===== src/rtl/keypad_calc_core.sv =====
// keypad_calc_core: debounced hex keypad front end driving a chained unsigned + - * calculator.
module keypad_calc_core #(
  parameter int WIDTH = 10,
  parameter int DEBOUNCE_CYCLES = 4
) (
  input  logic             clk,
  input  logic             rst_n,
  input  logic             key_pressed,
  input  logic [3:0]       keypad_out,
  output logic [WIDTH-1:0] reg_display,
  output logic             err,
  output logic             key_valid,
  output logic [1:0]       calc_state
);
  typedef enum logic [1:0] {ENTER_A, ENTER_B, RESULT, ERROR} state_t;
  localparam int CW = $clog2(DEBOUNCE_CYCLES + 1);
  localparam logic [CW-1:0] LAST = CW'(DEBOUNCE_CYCLES - 1);
  localparam logic [3:0] K_CE = 4'hD, K_EQ = 4'hE, K_AC = 4'hF;
  logic [1:0]       sync_q;
  logic             armed_q, key_valid_q;
  logic [CW-1:0]    cnt_q;
  logic [3:0]       key_q;
  state_t           state_q, state_d;
  logic [WIDTH-1:0] entry_q, entry_d, a_q, a_d, res_q, res_d, disp_q, disp_d;
  logic [1:0]       op_q, op_d;
  logic             typed_q, typed_d;
  // armed means waiting for a press, so the level being counted toward equals armed_q
  always_ff @(posedge clk or negedge rst_n)
    if (!rst_n) begin
      sync_q      <= '0;
      armed_q     <= 1'b0;
      cnt_q       <= '0;
      key_valid_q <= 1'b0;
      key_q       <= '0;
    end else begin
      sync_q      <= {sync_q[0], key_pressed};
      key_valid_q <= 1'b0;
      if (sync_q[1] != armed_q) cnt_q <= '0;
      else if (cnt_q == LAST) begin
        cnt_q       <= '0;
        armed_q     <= !armed_q;
        key_valid_q <= armed_q;
        if (armed_q) key_q <= keypad_out;
      end else cnt_q <= cnt_q + 1'b1;
    end
  logic             is_digit, is_op, entry_fit, alu_err, clr;
  logic [1:0]       op_new;
  logic [WIDTH+3:0] entry_ext;
  logic [WIDTH-1:0] entry_next, alu_res;
  logic [WIDTH:0]   sum;
  logic [2*WIDTH-1:0] prod;
  assign is_digit   = key_q < 4'd10;
  assign is_op      = key_q inside {4'hA, 4'hB, 4'hC};
  assign op_new     = 2'(key_q - 4'hA);
  assign entry_ext  = (WIDTH+4)'(entry_q) * (WIDTH+4)'(10) + (WIDTH+4)'(key_q);
  assign entry_fit  = entry_ext[WIDTH+3:WIDTH] == 4'd0;
  assign entry_next = entry_fit ? entry_ext[WIDTH-1:0] : entry_q;
  assign sum        = {1'b0, a_q} + {1'b0, entry_q};
  assign prod       = (2*WIDTH)'(a_q) * (2*WIDTH)'(entry_q);
  assign alu_res    = op_q == 2'd0 ? sum[WIDTH-1:0] : op_q == 2'd1 ? a_q - entry_q : prod[WIDTH-1:0];
  assign alu_err    = op_q == 2'd0 ? sum[WIDTH] : op_q == 2'd1 ? entry_q > a_q : |prod[2*WIDTH-1:WIDTH];
  always_comb begin
    state_d = state_q;
    entry_d = entry_q;
    a_d     = a_q;
    res_d   = res_q;
    op_d    = op_q;
    typed_d = typed_q;
    clr     = 1'b0;
    if (key_valid_q)
      case (state_q)
        ENTER_A:
          if (is_digit) entry_d = entry_next;
          else if (is_op) begin
            a_d     = entry_q;
            op_d    = op_new;
            entry_d = '0;
            typed_d = 1'b0;
            state_d = ENTER_B;
          end else if (key_q == K_CE || key_q == K_AC) entry_d = '0;
        ENTER_B:
          if (is_digit) begin
            entry_d = entry_next;
            typed_d = 1'b1;
          end else if (is_op || key_q == K_EQ) begin
            if (alu_err) state_d = ERROR;
            else if (is_op) begin
              a_d     = alu_res;
              op_d    = op_new;
              entry_d = '0;
              typed_d = 1'b0;
            end else begin
              res_d   = alu_res;
              state_d = RESULT;
            end
          end else if (key_q == K_CE) begin
            entry_d = '0;
            typed_d = 1'b1;
          end else if (key_q == K_AC) clr = 1'b1;
        RESULT:
          if (is_digit) begin
            entry_d = WIDTH'(key_q);
            state_d = ENTER_A;
          end else if (is_op) begin
            a_d     = res_q;
            op_d    = op_new;
            entry_d = '0;
            typed_d = 1'b0;
            state_d = ENTER_B;
          end else if (key_q == K_CE || key_q == K_AC) clr = 1'b1;
        default: clr = key_q == K_AC;
      endcase
    if (clr) begin
      state_d = ENTER_A;
      entry_d = '0;
      a_d     = '0;
      res_d   = '0;
      op_d    = '0;
      typed_d = 1'b0;
    end
    // until the first digit of the second operand, show the running value
    disp_d = state_d == ERROR ? '1 : state_d == RESULT ? res_d :
             (state_d == ENTER_B && !typed_d) ? a_d : entry_d;
  end
  always_ff @(posedge clk or negedge rst_n)
    if (!rst_n) begin
      state_q <= ENTER_A;
      entry_q <= '0;
      a_q     <= '0;
      res_q   <= '0;
      op_q    <= '0;
      typed_q <= 1'b0;
      disp_q  <= '0;
    end else begin
      state_q <= state_d;
      entry_q <= entry_d;
      a_q     <= a_d;
      res_q   <= res_d;
      op_q    <= op_d;
      typed_q <= typed_d;
      disp_q  <= disp_d;
    end
  assign reg_display = disp_q;
  assign err         = state_q == ERROR;
  assign key_valid   = key_valid_q;
  assign calc_state  = state_q;
endmodule


===== config.mk =====
export PLATFORM = asap7
export DESIGN_NAME = keypad_calc_core
export DESIGN_NICKNAME = d
export VERILOG_FILES = /design/src/rtl/keypad_calc_core.sv
export SDC_FILE = /design/constraint.sdc
export NUM_CORES = 1
export LEC_CHECK = 0
export CAP_MARGIN = 30
export CORE_MARGIN = 2
export CORE_UTILIZATION = 26
export CORNER = TC
export DETAILED_ROUTE_END_ITERATION = 6
export DONT_BUFFER_PORTS = 1
export RECOVER_POWER = 100
export SETUP_SLACK_MARGIN = 10.0
export SYNTH_ARGS = -nofsm -noshare
export SYNTH_HDL_FRONTEND = slang
export SYNTH_SLANG_ARGS = --single-unit

===== constraint.sdc =====
# times in ps, capacitances in fF
create_clock -name clk -period 2130 [get_ports clk]
set_input_delay 0 -clock clk [delete_from_list [all_inputs] [get_ports clk]]
set_output_delay 0 -clock clk [all_outputs]
set_load 1 [all_outputs]

==> impl_metrics.py, run 1 <==
metrics = {
    "job": {
        "max-cap-violations": 0,
    },
    "sta": {
        "setup_viol": 0,
        "hold_violations": 0,
        "clock.fmax_ghz": 0.827,
        "min_period_over_period_pct": 56.8,
        "maxSlewHeadroom_pct": 19.2,
        "holdWs_ps": 1.18,
        "fin_crit_ps": 1209,
        "fin_tns_setup_ps": 0,
        "clock_skew_ps": 3.53,
        "rsz0062_at_grt": "false",
        "tightest_slew_ps": 259,
        "finalMaxSlewViolations": 0,
    },
    "clocking": {
        "htree_levels": 2,
        "cts_tree": "built",
        "clk-insertion-delay-late_ps": 52,
        "clock_sinks": 56,
        "path_clk_slew_ps": 21,
        "post-cts-setup-buffers": 0,
        "cts_buffers": 5,
        "cts-root-buf": "BUFx8",
        "clock_path_buffers": 2,
    },
    "logic_synthesis": {
        "post_synth_inst_count": 1178,
        "ys.warnings.count": 1,
        "ys_seq_area_share_pct": 15.5,
        "yosysUniqueCellTypes": 50,
        "async_reset_ff_share_pct": 100,
        "synth_seq_cells": 56,
        "synthFlopType": "DFFASRHQNx1",
        "synthesis.area_um2": 137,
        "synth.avg_cell_area_um2": 0.116,
    },
    "floorplanning": {
        "die_area_um2": 727,
        "num_rows": 84,
        "initial_core_util_pct": 26.4,
        "fp.dieW_um": 27.0,
        "coreArea_um2": 519,
        "die_y_um": 27.0,
        "pin_count": 21,
    },
    "route": {
        "drc_errors": 0,
        "drt_wl_total_um": 3150,
        "firstDrtPassIters": 4,
        "via_per_inst": 7.55,
        "wire_per_inst_um": 2.35,
        "ant_nets": 0,
        "drt_iter0_drc": 240,
        "vias": 10100,
    },
    "setup_path": {
        "rr_startpoint": "entry_q[9]$_DFF_PN0_",
        "required_ps": 2176,
        "r2r-end": "reg_display[9]$_DFF_PN0_",
        "arrival_ps": 1255,
        "path_cells": "NOR2x1 > FAx1 > INVx1 > FAx1 > INVx1 > FAx1 > INVx1 > FAx1 > INVx1 > FAx1 > NOR2x1 > OR2x2 > AO32x1 > OA211x2 > OR3x1 > OA21x2 > AND5x1 > OA211x2 > AND3x1 > AO31x2 > OA21x2 > INVx1 > AND2x2 > OR4x1",
        "cp_slowest_cell": "DFFASRHQNx1",
        "r2r_setup_slack_ps": 921,
        "crit_fanout": 24,
        "critPathTopFamily": "adder cells",
        "cp_slowest_stage_delay_ps": 143,
        "worst-setup-path-type": "reg2reg",
        "critPathLaunchType": "register",
        "cp-end-kind": "register",
        "path_buf_inv": 5,
        "r2r_cells": 24,
    },
    "worst_hold_path": {
        "hold_path_end": "key_q[1]$_DFFE_PN0P_",
        "hold_path.class": "in2reg",
        "hold_start": "keypad_out[1]",
        "whs_path_depth": 4,
    },
    "placed_design": {
        "place_area_um2": 137,
        "dp_hpwl_um": 2390,
        "place.port_buffers": 0,
        "place.gp.congestion": 0.567,
    },
    "grt": {
        "grt_pass1_wl_um": 4900,
        "grt_max_degree": 57,
        "grt_pass1_vias": 9101,
        "overflow": 0,
        "grt_usage_pct": 5.08,
    },
    "layout": {
        "nNetsFinal": 1245,
        "n_antenna_cell": 0,
        "final_common_cell": "INVx1",
        "areaGrowthSynthToFinish_pct": 2.19,
        "drive_gt1_share_pct": 28.5,
        "final_cell_mix": "INVx1 (158), NOR2x1 (141), AO21x1 (87)",
        "fill_cells": 2318,
        "stdcell_area_um2": 140,
    },
    "outcome": {
        "outcome": "completed",
    },
}
worst register-to-register path: cells and delay by family (launching register included):
kind / cells / stage delay [ps]
and+or+nand+nor: 8 / 294
AOI/OAI and AO/OA: 6 / 261
adders and majority gates: 5 / 357
buffers and inverters: 5 / 149
DFF: 1 / 143
layer usage:
layer | global-route usage (%) | vias to the layer above | wire [µm]
M1 | - | 3672 | -
M2 | 11.7 | 5851 | 1200
M3 | 11.1 | 526 | 1660
M4 | 0.926 | 63 | 241
M5 | 0.548 | 2 | 50
M6 | 0 | 0 | 1
M7 | 0 | - | 0
logic make-up (layout without fill, tap and decap cells):
family          after synthesis  after routing  synth area share [%]
simple gates                401            401                  26.8
flops                        56             56                  15.5
buf+inv                     259            198                  10.9
compound gates              273            273                  23.1
other cells                   1             56                0.0319
fa+ha+maj                    95             95                  12.7
xor+xnor                     93             93                  11.0
registers in the layout (all words and copies together), names as in the netlist:
signal and flops:
sync_q 2, entry_q 10, calc_state 2, a_q 10
typed_q 1, res_q 10, key_q 4, armed_q 1
op_q 2, cnt_q 3, key_valid 1, reg_display 10
repair_timing:
item / in CTS / in global routing
endpoints found under the hold margin: 61 / 0
hold buffers: 20 / 0
setup endpoints to repair: 0 / 0
resized for setup: 0 / 0
layout make-up:
class | instances | area (µm²) | area share, %
sequential | 56 | 21.2 | 15.2
tap | 168 | 4.90 | 3.50
clock buffer | 6 | 1.08 | 0.770
clock inverter | 2 | 0.219 | 0.156
multi-input combinational | 862 | 101 | 72.0
timing repair buffer | 31 | 2.42 | 1.73
inverter | 159 | 6.97 | 4.98
tie | 56 | 2.45 | 1.75
how the worst max path moves through the flow:
stage / depth (start not counted) / endpoint / slack (ps) / from
after floorplan: 31 / reg_display[2]$_DFF_PN0_ / 1125 / entry_q[3]$_DFF_PN0_
after global placement: 24 / reg_display[2]$_DFF_PN0_ / 955 / entry_q[9]$_DFF_PN0_
after detailed placement: 24 / reg_display[2]$_DFF_PN0_ / 935 / entry_q[9]$_DFF_PN0_
after CTS: 24 / reg_display[2]$_DFF_PN0_ / 939 / entry_q[9]$_DFF_PN0_
after global routing: 24 / reg_display[9]$_DFF_PN0_ / 864 / entry_q[9]$_DFF_PN0_
final: 24 / reg_display[9]$_DFF_PN0_ / 921 / entry_q[9]$_DFF_PN0_
stage by stage:
stage	utilization, %	setup WS, ps	instances
after detailed placement	26.4	935	1312
final	27.0	921	1340
after global placement	26.4	955	1312
after global routing	27.0	864	1340
after CTS	27.0	939	1340
after floorplan	-	1125	1233
synth_stat cells, types with 4 or more instances:
| library cell | instances | share of area [%] |
|---|---|---|
| OR4x1 | 19 | 1.4 |
| MAJx2 | 28 | 2.7 |
| BUFx6f | 6 | 0.64 |
| NAND2x1 | 51 | 3.3 |
| XNOR2x1 | 6 | 0.77 |
| AND4x1 | 12 | 0.89 |
| AO22x1 | 6 | 0.57 |
| AND3x1 | 24 | 1.5 |
| AO21x1 | 87 | 5.6 |
| FAx1 | 67 | 10 |
| NAND3x1 | 4 | 0.47 |
| NOR3x1 | 7 | 0.82 |
| AOI22x1 | 7 | 0.74 |
| BUFx3 | 15 | 0.96 |
| OA211x2 | 34 | 2.9 |
| OA21x2 | 49 | 3.6 |
| AND2x2 | 42 | 2.7 |
| AOI211x1 | 11 | 1.4 |
| INVx1 | 156 | 5.0 |
| BUFx2 | 78 | 4.1 |
| OR2x2 | 35 | 2.2 |
| AOI21x1 | 10 | 0.85 |
| OR3x1 | 55 | 3.5 |
| AO32x1 | 6 | 0.51 |
| XOR2x2 | 30 | 3.5 |
| NOR2x1 | 141 | 9.0 |
| OAI22x1 | 5 | 0.53 |
| OAI21x1 | 18 | 1.5 |
| AO221x1 | 22 | 2.3 |
| DFFASRHQNx1 | 56 | 15 |
| XNOR2x2 | 56 | 6.6 |
Power of run 1 is left out: the tool's default activity adds up to more than one toggle a clock period on the data nets, which glitch-free logic cannot reach.
==> run 2, diff against run 1 <==
==> constraint.sdc (replaced) <==
# times in ps, capacitances in fF
create_clock -name clk -period 1120 [get_ports clk]
set_input_delay 0 -clock clk [delete_from_list [all_inputs] [get_ports clk]]
set_output_delay 0 -clock clk [all_outputs]
set_load 1 [all_outputs]
==> run 2 against run 1 <==
Compared with the run above:
- sequential share of layout area shrank 0.23 points
- register-to-register slack lost 860 ps
- highest routed layer is now M5
- hold slack gained 14 ps
- via count grew 1.4%
- core utilization grew 0.41 points
- critical path depth grew 4
- die area is the same
- non-clock buffer count grew 19
- clock skew grew 1.4 ps
==> impl_metrics.py, run 2 (synthesized netlist as in run 1, its figures left out) <==
metrics = {
    "outcome": {
        "outcome": "completed",
    },
    "grt": {
        "grt_busiest_layer": "M2",
        "grt_max_degree": 57,
        "use_m4_pct": 0.931,
        "grt_pass1_vias": 9033,
        "grt_usage_pct": 5.29,
        "grtUsagem2_pct": 12.3,
        "overflow": 0,
        "grtUsagem3_pct": 11.5,
        "grt_pass1_wl_um": 5040,
    },
    "sta": {
        "fin_tns_setup_ps": 0,
        "hold_violations": 0,
        "clock_skew_ps": 4.89,
        "clock.fmax_ghz": 0.945,
        "min_period_over_period_pct": 94.5,
        "holdWs_ps": 15.4,
        "rsz0062_at_grt": "false",
        "finalMaxSlewViolations": 0,
        "tightest_slew_ps": 275,
        "fin_crit_ps": 1059,
        "setup_viol": 0,
        "maxSlewHeadroom_pct": 13.9,
    },
    "layout": {
        "drive_gt1_share_pct": 29.7,
        "fill_cells": 2290,
        "final_cell_mix": "INVx1 (157), NOR2x1 (141), AO21x1 (87)",
        "fin_util_pct": 27.4,
        "n_antenna_cell": 0,
        "areaGrowthSynthToFinish_pct": 3.75,
        "multi_input_area_um2": 101,
        "final_common_cell": "INVx1",
        "regArea_um2": 21.2,
        "nNetsFinal": 1264,
    },
    "route": {
        "drt_wl_total_um": 3290,
        "drc_errors": 0,
        "m4_wirelength_um": 270,
        "wl_m2_um": 1240,
        "vias": 10300,
        "via_per_inst": 7.55,
        "wire_per_inst_um": 2.42,
        "ant_nets": 0,
        "wl_m3_um": 1740,
        "drt_iter0_drc": 322,
        "firstDrtPassIters": 4,
    },
    "setup_path": {
        "r2r_cells": 28,
        "r2r-end": "reg_display[8]$_DFF_PN0_",
        "startpoint": "a_q[2]$_DFF_PN0_",
        "cpMostUsedCell": "FAx1",
        "r2r_setup_slack_ps": 61,
        "path_buf_inv": 5,
        "worst-setup-path-type": "reg2reg",
        "cp_slowest_stage_delay_ps": 77,
        "critPathTopFamily": "simple AND/OR/NAND/NOR gates",
        "arrival_ps": 1110,
        "cp-end-kind": "register",
        "crit_fanout": 20,
        "required_ps": 1171,
        "critPathLaunchType": "register",
        "cp_slowest_cell": "DFFASRHQNx1",
        "rr_startpoint": "a_q[2]$_DFF_PN0_",
    },
    "floorplanning": {
        "pin_count": 21,
        "initial_core_util_pct": 26.4,
        "die_y_um": 27.0,
        "coreArea_um2": 519,
        "num_rows": 84,
        "fp.dieW_um": 27.0,
        "die_area_um2": 727,
    },
    "job": {
        "max-cap-violations": 0,
    },
    "worst_hold_path": {
        "hold_path.class": "in2reg",
        "hold_start": "key_pressed",
        "hold_path_end": "sync_q[0]$_DFF_PN0_",
        "whs_path_depth": 5,
    },
    "placed_design": {
        "place.port_buffers": 0,
        "place.gp.congestion": 0.593,
        "dp_hpwl_um": 2540,
    },
    "clocking": {
        "path_clk_slew_ps": 24,
        "cts_tree": "built",
        "cts_buffers": 5,
        "htree_levels": 2,
        "cts-root-buf": "BUFx8",
        "clock_sinks": 56,
        "clk-insertion-delay-late_ps": 54,
        "clock_path_buffers": 2,
    },
}
-- run 2: how the worst max path moves through the flow --
stage | endpoint | slack, ps | cells after the start
after floorplan | reg_display[2]$_DFF_PN0_ | 115 | 31
after global placement | reg_display[8]$_DFF_PN0_ | 63 | 25
after detailed placement | reg_display[8]$_DFF_PN0_ | 48 | 25
after CTS | reg_display[8]$_DFF_PN0_ | 46 | 25
after global routing | reg_display[8]$_DFF_PN0_ | 18 | 28
final | reg_display[8]$_DFF_PN0_ | 61 | 28
-- run 2: worst min-delay path, cell delays in order --
cell and delay (ps):
BUFx2 15, BUFx2 17, BUFx2 17, BUFx2 17
BUFx2 17
-- run 2: cell type report --
class	count	area share (%)
clock buffers	5	0.615
repair buffers	50	3.11
inverters	159	4.91
flip-flops and latches	56	14.9
multi-input cells	862	70.9
clock inverters	3	0.379
tie cells	56	1.72
well taps	168	3.45
-- run 2: through the flow --
step                      std cells  setup WS (ps)  cell area [µm²]
after floorplan                1233            115              139
after global placement         1326           63.0              139
after detailed placement       1327           48.3              139
after CTS                      1358           46.4              142
after global routing           1359           17.7              142
final                          1359           61.4              142
-- run 2: timing repair --
action                     in CTS  in global routing
hold endpoints to repair       61                  0
hold buffers                   23                  0
setup endpoints to repair       0                  4
setup buffers                   0                  1
-- run 2: routing by layer --
| metal | share of wire, % | vias up |
|---|---|---|
| M7 | 0 | - |
| M6 | 0 | 0 |
| M5 | 1.2 | 0 |
| M4 | 8.2 | 41 |
| M3 | 53 | 572 |
| M2 | 38 | 5930 |
| M1 | - | 3712 |
Power of run 2 is left out for the same reason.
==> run 3, diff against run 2 <==
--- a/config.mk
+++ b/config.mk
@@ -9,8 +9,11 @@
 export CORE_MARGIN = 2
 export CORE_UTILIZATION = 26
 export CORNER = TC
+export CTS_BUF_LIST = BUFx16f_ASAP7_75t_R
+export CTS_CLUSTER_DIAMETER = 8
 export DETAILED_ROUTE_END_ITERATION = 6
 export DONT_BUFFER_PORTS = 1
+export GPL_TIMING_DRIVEN = 1
 export RECOVER_POWER = 100
 export SETUP_SLACK_MARGIN = 10.0
 export SYNTH_ARGS = -nofsm -noshare
==> run 3 against run 2 <==
Compared with the run above:
- global-route usage about the same
- largest cell class unchanged
- sequential share of layout area is essentially flat
- critical endpoint unchanged
- hold slack worse by 6.6 ps
==> impl_metrics.py, run 3 (synthesized netlist as in run 1, its figures left out) <==
metrics = {
    "clocking": {
        "cts_tree": "built",
        "clk-insertion-delay-late_ps": 46,
        "clock_path_buffers": 2,
        "path_clk_slew_ps": 16,
        "htree_levels": 2,
        "clock_sinks": 56,
        "cts-root-buf": "BUFx16f",
        "cts_buffers": 5,
    },
    "floorplanning": {
        "coreArea_um2": 519,
        "num_rows": 84,
        "die_area_um2": 727,
        "die_y_um": 27.0,
        "initial_core_util_pct": 26.4,
        "pin_count": 21,
        "fp.dieW_um": 27.0,
    },
    "setup_path": {
        "cp-endpoint": "reg_display[8]$_DFF_PN0_",
        "r2r_cells": 28,
        "cpMostUsedCell": "FAx1",
        "rr_startpoint": "a_q[2]$_DFF_PN0_",
        "worst-setup-path-type": "reg2reg",
        "cp_slowest_cell": "DFFASRHQNx1",
        "critPathLaunchType": "register",
        "r2r-end": "reg_display[8]$_DFF_PN0_",
        "required_ps": 1160,
        "crit_fanout": 20,
        "startpoint": "a_q[2]$_DFF_PN0_",
        "arrival_ps": 1099,
        "cp_slowest_stage_delay_ps": 75,
        "r2r_setup_slack_ps": 61,
        "cp-end-kind": "register",
    },
    "sta": {
        "min_period_over_period_pct": 94.6,
        "hold_violations": 0,
        "clock_skew_ps": 5.24,
        "rsz0062_at_grt": "false",
        "tightest_slew_ps": 278,
        "fin_tns_setup_ps": 0,
        "setup_viol": 0,
        "fin_crit_ps": 1059,
        "clock.fmax_ghz": 0.944,
        "timing.final.ws_setup_ps": 60.8,
        "finalMaxSlewViolations": 0,
        "maxSlewHeadroom_pct": 13.1,
    },
    "layout": {
        "n_antenna_cell": 0,
        "fill_cells": 2280,
        "stdcell_area_um2": 143,
        "final_cell_mix": "INVx1 (157), NOR2x1 (141), AO21x1 (87)",
        "drive_gt1_share_pct": 29.4,
        "regArea_um2": 21.2,
        "areaGrowthSynthToFinish_pct": 4.01,
        "nNetsFinal": 1259,
        "final_common_cell": "INVx1",
        "multi_input_area_um2": 101,
    },
    "grt": {
        "grt_pass1_wl_um": 5040,
        "grt_usage_pct": 5.28,
        "grt_pass1_vias": 9024,
        "overflow": 0,
        "grt_max_degree": 57,
    },
    "route": {
        "wire_per_inst_um": 2.44,
        "via_per_inst": 7.62,
        "drt_iter0_drc": 270,
        "vias": 10300,
        "drt_wl_total_um": 3300,
        "drc_errors": 0,
        "ant_nets": 0,
        "firstDrtPassIters": 4,
    },
    "job": {
        "max-cap-violations": 0,
    },
    "worst_hold_path": {
        "hold_path.class": "in2reg",
        "whs_path_depth": 4,
    },
    "placed_design": {
        "place_area_um2": 139,
        "dp_hpwl_um": 2540,
        "pre_cts_slack_ps": 48.3,
        "place.port_buffers": 0,
        "place.gp.congestion": 0.593,
    },
    "outcome": {
        "outcome": "completed",
    },
}
==> run 3: changes by cell type in the layout (fill, tap and decap cells not counted) <==
cell | before | now
BUFx16f | 0 | 5
BUFx2 | 22 | 17
BUFx8 | 5 | 0
==> run 3: area by class of cell <==
cell class	instances	area share, %
clock inverter	3	0.378
tie	56	1.72
clock buffer	5	1.13
tap	168	3.44
inverter	159	4.90
sequential	56	14.9
multi-input combinational	862	70.7
timing repair buffer	45	2.84
==> run 3: worst max-delay path, delay by kind of cell (launching register included) <==
family	cells	cell delay, ps
XOR/XNOR	1	36
adder cells (fa/ha/maj)	6	256
flip-flops	1	75
AO/OA/AOI/OAI	8	252
buffers and inverters	5	153
AND/OR/NAND/NOR	8	262
==> run 3: how the worst min path moves through the flow <==
stage                 from                   to  slack (ps)
2_1_floorplan        rst_n     a_q[0]$_DFF_PN0_         -21
3_3_place_gp         rst_n  sync_q[0]$_DFF_PN0_         -20
3_5_place_dp         rst_n  sync_q[0]$_DFF_PN0_         -20
4_1_cts              rst_n  op_q[0]$_DFFE_PN0P_           2
5_1_grt        key_pressed  sync_q[0]$_DFF_PN0_           9
6_report       key_pressed  sync_q[0]$_DFF_PN0_           9
==> run 3: per-stage QoR <==
stage / hold WS [ps] / std cells / utilization, %
6_report: 8.83 / 1354 / 27.4
5_1_grt: 9.44 / 1354 / 27.4
4_1_cts: 2.22 / 1352 / 27.5
3_5_place_dp: -19.6 / 1327 / 26.8
3_3_place_gp: -19.6 / 1326 / 26.7
2_1_floorplan: -21.2 / 1233 / -
==> run 3: repair_timing <==
item / in CTS / in global routing
setup buffers: 0 / 1
hold buffers: 17 / 1
endpoints found under the setup margin: 0 / 3
hold endpoints to repair: 61 / 7
==> run 3: metal layers <==
layer	vias up	wire, µm	share of wire, %	GRT usage, %
M5	0	42	1.3	0.548
M1	3702	-	-	-
M2	5968	1240	38	12.4
M3	614	1740	53	11.4
M7	-	0	0	0
M6	0	0	0	0
M4	40	276	8.4	0.931
Power of run 3 is left out for the same reason.
